## src/rtl/multicycle_control.sv

```systemverilog
// Control unit for a multicycle LEGv8 datapath. It sequences instruction
// fetch, decode, execute, memory access and write-back over a shared
// req/ready memory. It also counts retired instructions and flags
// unsupported opcodes.
module multicycle_control #(
  parameter int CNT_W = 32
) (
  input  logic             clk,
  input  logic             reset,
  input  logic [10:0]      opcode,
  input  logic             rt_zero,
  input  logic             mem_ready,
  output logic             mem_req,
  output logic             mem_we,
  output logic             iord,
  output logic             ir_write,
  output logic             pc_write,
  output logic             pc_src,
  output logic             reg_write,
  output logic             mem_to_reg,
  output logic             alu_src_a,
  output logic [1:0]       alu_src_b,
  output logic [1:0]       alu_op,
  output logic             illegal,
  output logic [CNT_W-1:0] instr_count
);

  typedef enum logic [3:0] {
    S_FETCH   = 4'd0,
    S_DECODE  = 4'd1,
    S_ADDR    = 4'd2,
    S_MEM_RD  = 4'd3,
    S_LD_WB   = 4'd4,
    S_MEM_WR  = 4'd5,
    S_EXEC_R  = 4'd6,
    S_R_WB    = 4'd7,
    S_BRANCH  = 4'd8,
    S_ILLEGAL = 4'd9
  } state_t;

  state_t           state_reg, state_next;
  logic [CNT_W-1:0] count_reg;
  logic             illegal_reg;
  logic             retire;
  logic             is_ldur, is_stur, is_cbz, is_rtype;

  // Opcode classification; only consulted in DECODE and ADDR.
  always_comb begin
    is_ldur  = 1'b0;
    is_stur  = 1'b0;
    is_cbz   = 1'b0;
    is_rtype = 1'b0;
    casez (opcode)
      11'b11111000010: is_ldur  = 1'b1;
      11'b11111000000: is_stur  = 1'b1;
      11'b10110100???: is_cbz   = 1'b1;
      11'b10001011000,
      11'b11001011000,
      11'b10001010000,
      11'b10101010000: is_rtype = 1'b1;
      default: ;
    endcase
  end

  // State, retired count and sticky illegal flag.
  always_ff @(posedge clk) begin
    if (reset) begin
      state_reg   <= S_FETCH;
      count_reg   <= '0;
      illegal_reg <= 1'b0;
    end else begin
      state_reg <= state_next;
      if (retire)
        count_reg <= count_reg + {{(CNT_W-1){1'b0}}, 1'b1};
      if (state_next == S_ILLEGAL)
        illegal_reg <= 1'b1;
    end
  end

  // Next-state selection; memory states wait for mem_ready.
  always_comb begin
    state_next = state_reg;
    case (state_reg)
      S_FETCH:  if (mem_ready) state_next = S_DECODE;
      S_DECODE: begin
        if (is_ldur || is_stur) state_next = S_ADDR;
        else if (is_rtype)      state_next = S_EXEC_R;
        else if (is_cbz)        state_next = S_BRANCH;
        else                    state_next = S_ILLEGAL;
      end
      S_ADDR:   state_next = is_ldur ? S_MEM_RD : S_MEM_WR;
      S_MEM_RD: if (mem_ready) state_next = S_LD_WB;
      S_LD_WB:  state_next = S_FETCH;
      S_MEM_WR: if (mem_ready) state_next = S_FETCH;
      S_EXEC_R: state_next = S_R_WB;
      S_R_WB:   state_next = S_FETCH;
      S_BRANCH: state_next = S_FETCH;
      S_ILLEGAL: state_next = S_ILLEGAL;
      default:  state_next = S_FETCH;
    endcase
  end

  // Control strobes per state. The final state of each instruction
  // writes the PC and retires. Reset forces every strobe low so that an
  // in-flight memory request is dropped in the reset cycle itself.
  always_comb begin
    mem_req    = 1'b0;
    mem_we     = 1'b0;
    iord       = 1'b0;
    ir_write   = 1'b0;
    pc_write   = 1'b0;
    pc_src     = 1'b0;
    reg_write  = 1'b0;
    mem_to_reg = 1'b0;
    alu_src_a  = 1'b0;
    alu_src_b  = 2'b00;
    alu_op     = 2'b00;
    retire     = 1'b0;
    case (state_reg)
      S_FETCH: begin
        mem_req  = 1'b1;
        ir_write = mem_ready;
      end
      S_DECODE: alu_src_b = 2'b10;
      S_ADDR: begin
        alu_src_a = 1'b1;
        alu_src_b = 2'b10;
      end
      S_MEM_RD: begin
        mem_req = 1'b1;
        iord    = 1'b1;
      end
      S_LD_WB: begin
        reg_write  = 1'b1;
        mem_to_reg = 1'b1;
        pc_write   = 1'b1;
        alu_src_b  = 2'b01;
        retire     = 1'b1;
      end
      S_MEM_WR: begin
        mem_req = 1'b1;
        mem_we  = 1'b1;
        iord    = 1'b1;
        if (mem_ready) begin
          pc_write  = 1'b1;
          alu_src_b = 2'b01;
          retire    = 1'b1;
        end
      end
      S_EXEC_R: begin
        alu_src_a = 1'b1;
        alu_op    = 2'b10;
      end
      S_R_WB: begin
        reg_write = 1'b1;
        pc_write  = 1'b1;
        alu_src_b = 2'b01;
        retire    = 1'b1;
      end
      S_BRANCH: begin
        pc_write  = 1'b1;
        pc_src    = rt_zero;
        alu_src_b = 2'b01;
        retire    = 1'b1;
      end
      default: ;
    endcase
    if (reset) begin
      mem_req    = 1'b0;
      mem_we     = 1'b0;
      iord       = 1'b0;
      ir_write   = 1'b0;
      pc_write   = 1'b0;
      pc_src     = 1'b0;
      reg_write  = 1'b0;
      mem_to_reg = 1'b0;
      alu_src_a  = 1'b0;
      alu_src_b  = 2'b00;
      alu_op     = 2'b00;
      retire     = 1'b0;
    end
  end

  assign illegal     = illegal_reg;
  assign instr_count = count_reg;

endmodule

```

## config.mk

```make
export PLATFORM = ihp-sg13g2
export DESIGN_NAME = multicycle_control
export DESIGN_NICKNAME = d
export VERILOG_FILES = /design/src/rtl/multicycle_control.sv
export SDC_FILE = /design/constraint.sdc
export NUM_CORES = 1
export LEC_CHECK = 0
export ABC_AREA = 1
export BUFFER_PORTS_ARGS = -buffer_cell sg13g2_buf_2
export CAP_MARGIN = 20
export CORE_MARGIN = 18
export CORE_UTILIZATION = 56
export CTS_CLUSTER_SIZE = 4
export DETAILED_ROUTE_END_ITERATION = 8
export GPL_TIMING_DRIVEN = 0
export MAX_ROUTING_LAYER = Metal4
export PLACE_DENSITY = 0.95
export SLEW_MARGIN = 10
export SYNTH_ARGS = -nofsm -noshare
export SYNTH_HDL_FRONTEND = slang
export SYNTH_SLANG_ARGS = --single-unit
```

## constraint.sdc

```tcl
create_clock -name clk -period 3.64 [get_ports clk]
set_clock_uncertainty 0.15 [all_clocks]
set_input_delay 0.728 -clock clk [delete_from_list [all_inputs] [get_ports clk]]
set_output_delay 0.728 -clock clk [all_outputs]
set_load 0.01 [all_outputs]
```

==> impl_metrics.py, run 1 <==
metrics = {
    "outcome": {
        "status": "finished, final reports clean",
    },
    "global_route": {
        "grt_start_max_net_pins": 9,
        "gr-total-overflow": 0,
        "grt_util_metal3": 0.1123,
        "grt_pass1_wl_mm": 11.99,
        "vias_in_the_first_global_route": 1983,
        "grt.total_usage": 0.1090,
        "antenna_violations_before_repair": 0,
        "grt.metal4_usage": 0,
        "grt.busiest_layer": "Metal2",
        "metal2_usage": 0.2135,
    },
    "die": {
        "ios": 61,
        "floorplan.die.width_um": 117.3,
        "initial_utilization": 0.5785,
        "floorplan.rows": 21,
        "taps": 0,
        "die_h_um": 117.3,
        "coreArea_mm2": 0.006401,
        "fp.dieArea_mm2": 0.01376,
    },
    "setup_path": {
        "startpoint_type": "input pin",
        "crit_path_end_kind": "output pin",
        "cp.required_ns": 2.76,
        "worst_setup_path_type": "input pin to output pin",
        "cp_data_arrival_time_ns": 1.78,
        "cp-startpoint": "reset",
        "timing.rr.start": "state_reg[1]$_SDFF_PP0_",
        "critical_path.reg2reg.endpoint": "instr_count[30]$_SDFFE_PP0P_",
        "reg2reg_depth": 12,
        "reg2reg_setup_slack_ns": 1.57,
        "cp_max_fo": 8,
    },
    "timing": {
        "finalMaxSlewViolations": 0,
        "finalCritPeriodShare": 0.7309,
        "hold_viol_final": 0,
        "number_of_max_fanout_violations_in_the_final_report": 0,
        "timing.setup.tns_ns": 0,
        "achievable-frequency_mhz": 375.8,
        "rsz0062_at_grt": "no",
        "fin_worst_hold_slack_ns": 0.1621,
        "period_needed_ns": 2.661,
        "max_slew_margin": 0.8978,
        "max_slew.worst_pin.slew_ns": 0.2562,
        "worst_slack_ns": 0.9794,
        "report.final.setup_viol": 0,
    },
    "finish": {
        "antenna_cells": 0,
        "post-route-util": 0.7290,
        "area_delta_synth_final_pct": 26.02,
        "largest_reg_flops": 32,
        "final_cell_area_mm2": 0.004667,
        "num-fill-cells": 316,
        "ff_latch_area_mm2": 0.001813,
        "multi_input_comb_area_mm2": 0.001586,
        "final_net_count": 397,
        "finish.cell_count_without_fillers": 383,
        "post_route_cells_drive_above_1_share": 0.2063,
    },
    "synth": {
        "postSynthCellCount": 273,
        "synth_top_area_frac": 0.4895,
        "yosys_warnings": 1,
        "ys_seq_area_frac": 0.4895,
        "syn-cell-area_mm2": 0.003703,
        "post_synth_main_area_contributors": "sg13g2_dfrbpq_1 (49%), sg13g2_nor2_1 (11%), sg13g2_nor3_1 (8.1%)",
        "synthesized_area_divided_by_synthesized_cell_count_um2": 13.56,
        "synth_top_flop_cell": "sg13g2_dfrbpq_1",
        "synthDominantAreaCellType": "sg13g2_dfrbpq_1",
        "ys_seq_elements": 37,
        "synth.lib_cells_used.distinct": 27,
    },
    "power": {
        "total_leakage_power_nw": 129.1,
        "ir_worst_vdd_mv": 1.479,
        "power_per_cell_area_mw_per_mm2": 169.0,
        "power.total_uw": 788.5,
    },
    "worst_hold_path": {
        "min-delay-path-class": "register to register",
        "number_of_cells_on_the_worst_hold_path": 2,
        "worst_hold_path_startpoint": "illegal$_SDFFE_PP0P_",
        "hold-path-endpoint": "illegal$_SDFFE_PP0P_",
    },
    "drt": {
        "post_drt_via_cell_ratio": 5.094,
        "drtIter0Drc": 114,
        "post_detailed_route_wirelength_per_cell_um": 19.02,
        "drt_wl_total_mm": 7.284,
        "drt-pass1-iter-count": 4,
        "ant_nets": 0,
        "detailroute.via_count": 1951,
        "drc": 0,
    },
    "cts": {
        "post_cts.resized_instances": 0,
        "cts_post_setup_buffers_inserted": 0,
        "numClockSinks": 37,
        "cts.reportedPaths.clkPinSlew_ns": 0.04,
        "cts_inserted_buffers": 9,
        "clk_path_buf_depth": 2,
        "htreeDepth": 3,
        "cts-hold-fix-buffers": 0,
        "root_buffer": "sg13g2_buf_4",
        "clk-insertion-delay-late_ns": 0.22,
        "cts_tree": "done",
    },
    "flow_run": {
        "cap_viol_max_count": 0,
    },
    "placed_design": {
        "place_ws_ns": 0.9677,
        "port-buffer-count": 58,
        "dp_hpwl_mm": 6.084,
        "gpl.final_weighted_congestion": 0.6960,
        "area_post_placement_mm2": 0.004520,
        "dp_cells": 371,
    },
}
## worst max-delay path by stage
stage               endpoint  slack [ns]  cells after the start
global placement     mem_req        1.05                      8
CTS                  mem_req        0.96                      9
global route         mem_req        0.80                      9
detailed placement   mem_req        0.97                      9
finish               mem_req        0.98                      9
floorplan            mem_req        1.31                      7
## routing by layer
| metal | wire length (um) | part of all wire | up-vias |
|---|---|---|---|
| Metal1 | - | - | 1069 |
| Metal2 | 4080 | 0.56 | 846 |
| Metal3 | 3046 | 0.42 | 36 |
| Metal4 | 157 | 0.022 | 0 |
| Metal5 | 0 | 0 | - |
## cell families after synthesis
group / share of synthesized area
buf+inv: 0.07839
simple gates: 0.3915
flops: 0.4895
compound gates: 0.03675
other cells: 0.003920
## cell usage in the layout, fill, tap and decap left out, drive strengths merged
master and count:
nor4 2, o21ai 5, nand2b 1, nor2b 13
or4 1, inv 46, nand3b 2, or2 1
buf 78, a21o 1, a21oi 7, nand4 6
nor2 58, dfrbpq 37, nor3 37, nand3 5
a221oi 1, and3 1, nand2 41, tielo 1
and2 2, tiehi 37
## area by class of cell
| cell class | instances | share of cell area |
|---|---|---|
| flip-flops and latches | 37 | 0.3884 |
| multi-input cells | 184 | 0.3398 |
| inverters | 43 | 0.05132 |
| clock buffers | 9 | 0.02799 |
| tie cells | 38 | 0.05910 |
| plain buffers | 7 | 0.01089 |
| repair buffers | 62 | 0.1190 |
| clock inverters | 3 | 0.003499 |
## worst max-delay path, cell delays in order
cell,delay [ns]
sg13g2_buf_1,0.11
sg13g2_inv_1,0.07
sg13g2_buf_1,0.10
sg13g2_buf_1,0.18
sg13g2_nand3_1,0.19
sg13g2_nor2_1,0.14
sg13g2_a21oi_1,0.08
sg13g2_o21ai_1,0.07
sg13g2_buf_2,0.11
## synth_stat cells, types with 2 or more instances
| master | instances |
|---|---|
| sg13g2_nor2b_1 | 12 |
| sg13g2_buf_1 | 7 |
| sg13g2_nand3b_1 | 2 |
| sg13g2_inv_1 | 42 |
| sg13g2_nand2_1 | 37 |
| sg13g2_nor3_2 | 4 |
| sg13g2_nor4_1 | 2 |
| sg13g2_nor2_1 | 57 |
| sg13g2_nand2_2 | 4 |
| sg13g2_nor3_1 | 33 |
| sg13g2_a21oi_1 | 7 |
| sg13g2_nand3_1 | 5 |
| sg13g2_nand4_1 | 6 |
| sg13g2_and2_1 | 2 |
| sg13g2_dfrbpq_1 | 37 |
| sg13g2_o21ai_1 | 5 |
## power breakdown
group          internal [mW]  switching [mW]  total, mW
combinational         0.0170          0.0291     0.0461
clock                 0.0929          0.0915      0.184
sequential             0.555         0.00284      0.558
Power figures use the tool's default switching activity.
==> run 2: changes to the inputs <==
--- a/config.mk
+++ b/config.mk
@@ -9,12 +9,12 @@
 export BUFFER_PORTS_ARGS = -buffer_cell sg13g2_buf_2
 export CAP_MARGIN = 20
 export CORE_MARGIN = 18
-export CORE_UTILIZATION = 56
+export CORE_UTILIZATION = 53
 export CTS_CLUSTER_SIZE = 4
 export DETAILED_ROUTE_END_ITERATION = 8
 export GPL_TIMING_DRIVEN = 0
 export MAX_ROUTING_LAYER = Metal4
-export PLACE_DENSITY = 0.95
+export PLACE_DENSITY = 0.91
 export SLEW_MARGIN = 10
 export SYNTH_ARGS = -nofsm -noshare
 export SYNTH_HDL_FRONTEND = slang
==> constraint.sdc (replaced) <==
create_clock -name clk -period 2.5 [get_ports clk]
set_clock_uncertainty 0.15 [all_clocks]
set_input_delay 0.5 -clock clk [delete_from_list [all_inputs] [get_ports clk]]
set_output_delay 0.5 -clock clk [all_outputs]
set_load 0.01 [all_outputs]
==> run 2 against run 1 <==
Net effect:
- hold slack lost 0.0024 ns
- setup slack worse by 0.72 ns
- register-to-register slack worse by 1.2 ns
- utilization fell by 2.1 points
- wire length fell by 1.2%
- die area up 3.9%
- critical path type unchanged
- total power grew 46%
- via count is 2.4% lower
- sequential cell count unchanged
- critical endpoint unchanged
- non-clock buffer count did not move
- clock-buffer cell count stayed put
==> impl_metrics.py, run 2 (synthesis results as in run 1) <==
metrics = {
    "outcome": {
        "status": "finished, final reports clean",
    },
    "setup_path": {
        "worst_setup_path_type": "input pin to output pin",
        "crit_path_end_kind": "output pin",
        "cp_slowest_cell": "sg13g2_buf_1",
        "startpoint_type": "input pin",
        "timing.critical_path.cells": "buf_1 -> inv_1 -> buf_1 -> buf_1 -> nand3_1 -> nor2_1 -> a21oi_1 -> o21ai_1 -> buf_2",
        "cp_data_arrival_time_ns": 1.59,
        "max_stage_delay_ns": 0.19,
        "cp_max_fo": 8,
        "cpMostUsedCell": "sg13g2_buf_1",
        "cp.required_ns": 1.85,
    },
    "flow_run": {
        "cap_viol_max_count": 0,
    },
    "global_route": {
        "grt_pass1_wl_mm": 11.74,
        "grt.metal4_usage": 0.001336,
        "grt_start_max_net_pins": 9,
        "gr-total-overflow": 0,
        "grt.busiest_layer": "Metal2",
        "grt.total_usage": 0.1026,
        "metal2_usage": 0.1955,
        "antenna_violations_before_repair": 0,
        "vias_in_the_first_global_route": 1993,
        "grt_util_metal3": 0.1089,
    },
    "cts": {
        "post_cts.resized_instances": 0,
        "cts.reportedPaths.clkPinSlew_ns": 0.04,
        "clk_path_buf_depth": 2,
        "numClockSinks": 37,
        "cts_tree": "done",
        "cts-hold-fix-buffers": 0,
        "root_buffer": "sg13g2_buf_4",
        "cts_post_setup_buffers_inserted": 0,
        "cts_inserted_buffers": 9,
        "clk-insertion-delay-late_ns": 0.22,
        "htreeDepth": 3,
    },
    "timing": {
        "finalMaxSlewViolations": 0,
        "max_slew.worst_pin.slew_ns": 0.2630,
        "period_needed_ns": 2.242,
        "report.final.setup_viol": 0,
        "rsz0062_at_grt": "no",
        "finalCritPeriodShare": 0.8968,
        "timing.setup.tns_ns": 0,
        "max_slew_margin": 0.8951,
        "number_of_max_fanout_violations_in_the_final_report": 0,
        "hold_viol_final": 0,
        "achievable-frequency_mhz": 446.0,
    },
    "drt": {
        "post_drt_via_cell_ratio": 4.971,
        "metal4_wirelength_um": 162,
        "drt_wl_total_mm": 7.197,
        "ant_nets": 0,
        "routed-wl-metal3_mm": 2.890,
        "post_detailed_route_wirelength_per_cell_um": 18.79,
        "drtIter0Drc": 66,
        "metal2_length_mm": 4.144,
        "drc": 0,
        "drt-pass1-iter-count": 4,
        "detailroute.via_count": 1904,
    },
    "die": {
        "die_h_um": 119.6,
        "taps": 0,
        "initial_utilization": 0.5618,
        "fp.dieArea_mm2": 0.01430,
        "coreArea_mm2": 0.006592,
        "floorplan.die.width_um": 119.6,
        "ios": 61,
        "floorplan.rows": 21,
    },
    "placed_design": {
        "gpl.final_weighted_congestion": 0.6362,
        "area_post_placement_mm2": 0.004520,
        "dp_hpwl_mm": 6.090,
        "port-buffer-count": 58,
    },
    "power": {
        "seq_power_share": 0.706,
        "cellInternalPower_uw": 968.2,
        "p_switching_uw": 181.4,
        "power_frac_comb": 0.059,
        "total_leakage_power_nw": 133.9,
        "ir_worst_vdd_mv": 2.058,
        "clock_power_share": 0.235,
        "power_per_cell_area_mw_per_mm2": 246.4,
        "p_sw_frac": 0.1578,
    },
    "finish": {
        "antenna_cells": 0,
        "post-route-util": 0.7080,
        "area_delta_synth_final_pct": 26.02,
        "final_net_count": 397,
        "final_common_cell": "sg13g2_buf_2",
        "mostFrequentLayoutCells": "sg13g2_buf_2 (58), sg13g2_nor2_1 (57), sg13g2_inv_1 (45)",
        "final_cell_area_mm2": 0.004667,
        "post_route_cells_drive_above_1_share": 0.2063,
        "largest_reg_flops": 32,
    },
    "worst_hold_path": {
        "min-delay-path-class": "register to register",
    },
}
[run 2: cell counts in the layout (fill, tap and decap cells not counted)]
No cell type changed its count.
[run 2: layer usage]
metal / part of all wire / up-vias
Metal5: 0 / -
Metal4: 0.023 / 0
Metal3: 0.40 / 28
Metal2: 0.58 / 806
Metal1: - / 1070
[run 2: layout make-up]
class / count / area [um^2]
tie cells: 38 / 275.8
clock inverters: 3 / 16.33
inverters: 43 / 239.5
clock buffers: 9 / 130.6
multi-input cells: 184 / 1586
repair buffers: 62 / 555.2
fillers: 366 / 1925
flip-flops and latches: 37 / 1813
plain buffers: 7 / 50.80
[run 2: path summary, 6_finish.rpt]
check | start | to | slack (ns) | depth (start not counted)
setup reg to reg | state_reg[1]$_SDFF_PP0_ | instr_count[30]$_SDFFE_PP0P_ | 0.41 | 12
hold / removal | illegal$_SDFFE_PP0P_ | illegal$_SDFFE_PP0P_ | 0.16 | 2
hold reg to reg | illegal$_SDFFE_PP0P_ | illegal$_SDFFE_PP0P_ | 0.16 | 2
setup / recovery | reset | mem_req | 0.26 | 9
[run 2: worst max-delay path, delay by kind of cell]
| family | cells | cell delay (ns) |
|---|---|---|
| compound gates | 2 | 0.15 |
| buf+inv | 5 | 0.62 |
| simple gates | 2 | 0.32 |
[run 2: through the flow]
stage               power (mW)  std cells  hold WS, ns  setup slack [ns]
floorplan               0.8615        309       0.1513            0.5527
global placement        0.8842        367       0.1418            0.2674
detailed placement      0.8888        371       0.1390            0.1577
CTS                      1.156        383       0.1626            0.2471
global route             1.191        383       0.1877            0.1301
finish                   1.150        383       0.1597            0.2579
[run 2: power by group through the flow]
stage / logic (mW) / clock network [mW] / registers [mW]
6_report: 0.0678 / 0.270 / 0.812
5_1_grt: 0.0769 / 0.302 / 0.812
4_1_cts: 0.0673 / 0.277 / 0.812
3_5_place_dp: 0.0671 / 0 / 0.822
3_3_place_gp: 0.0629 / 0 / 0.821
2_1_floorplan: 0.0397 / 0 / 0.822
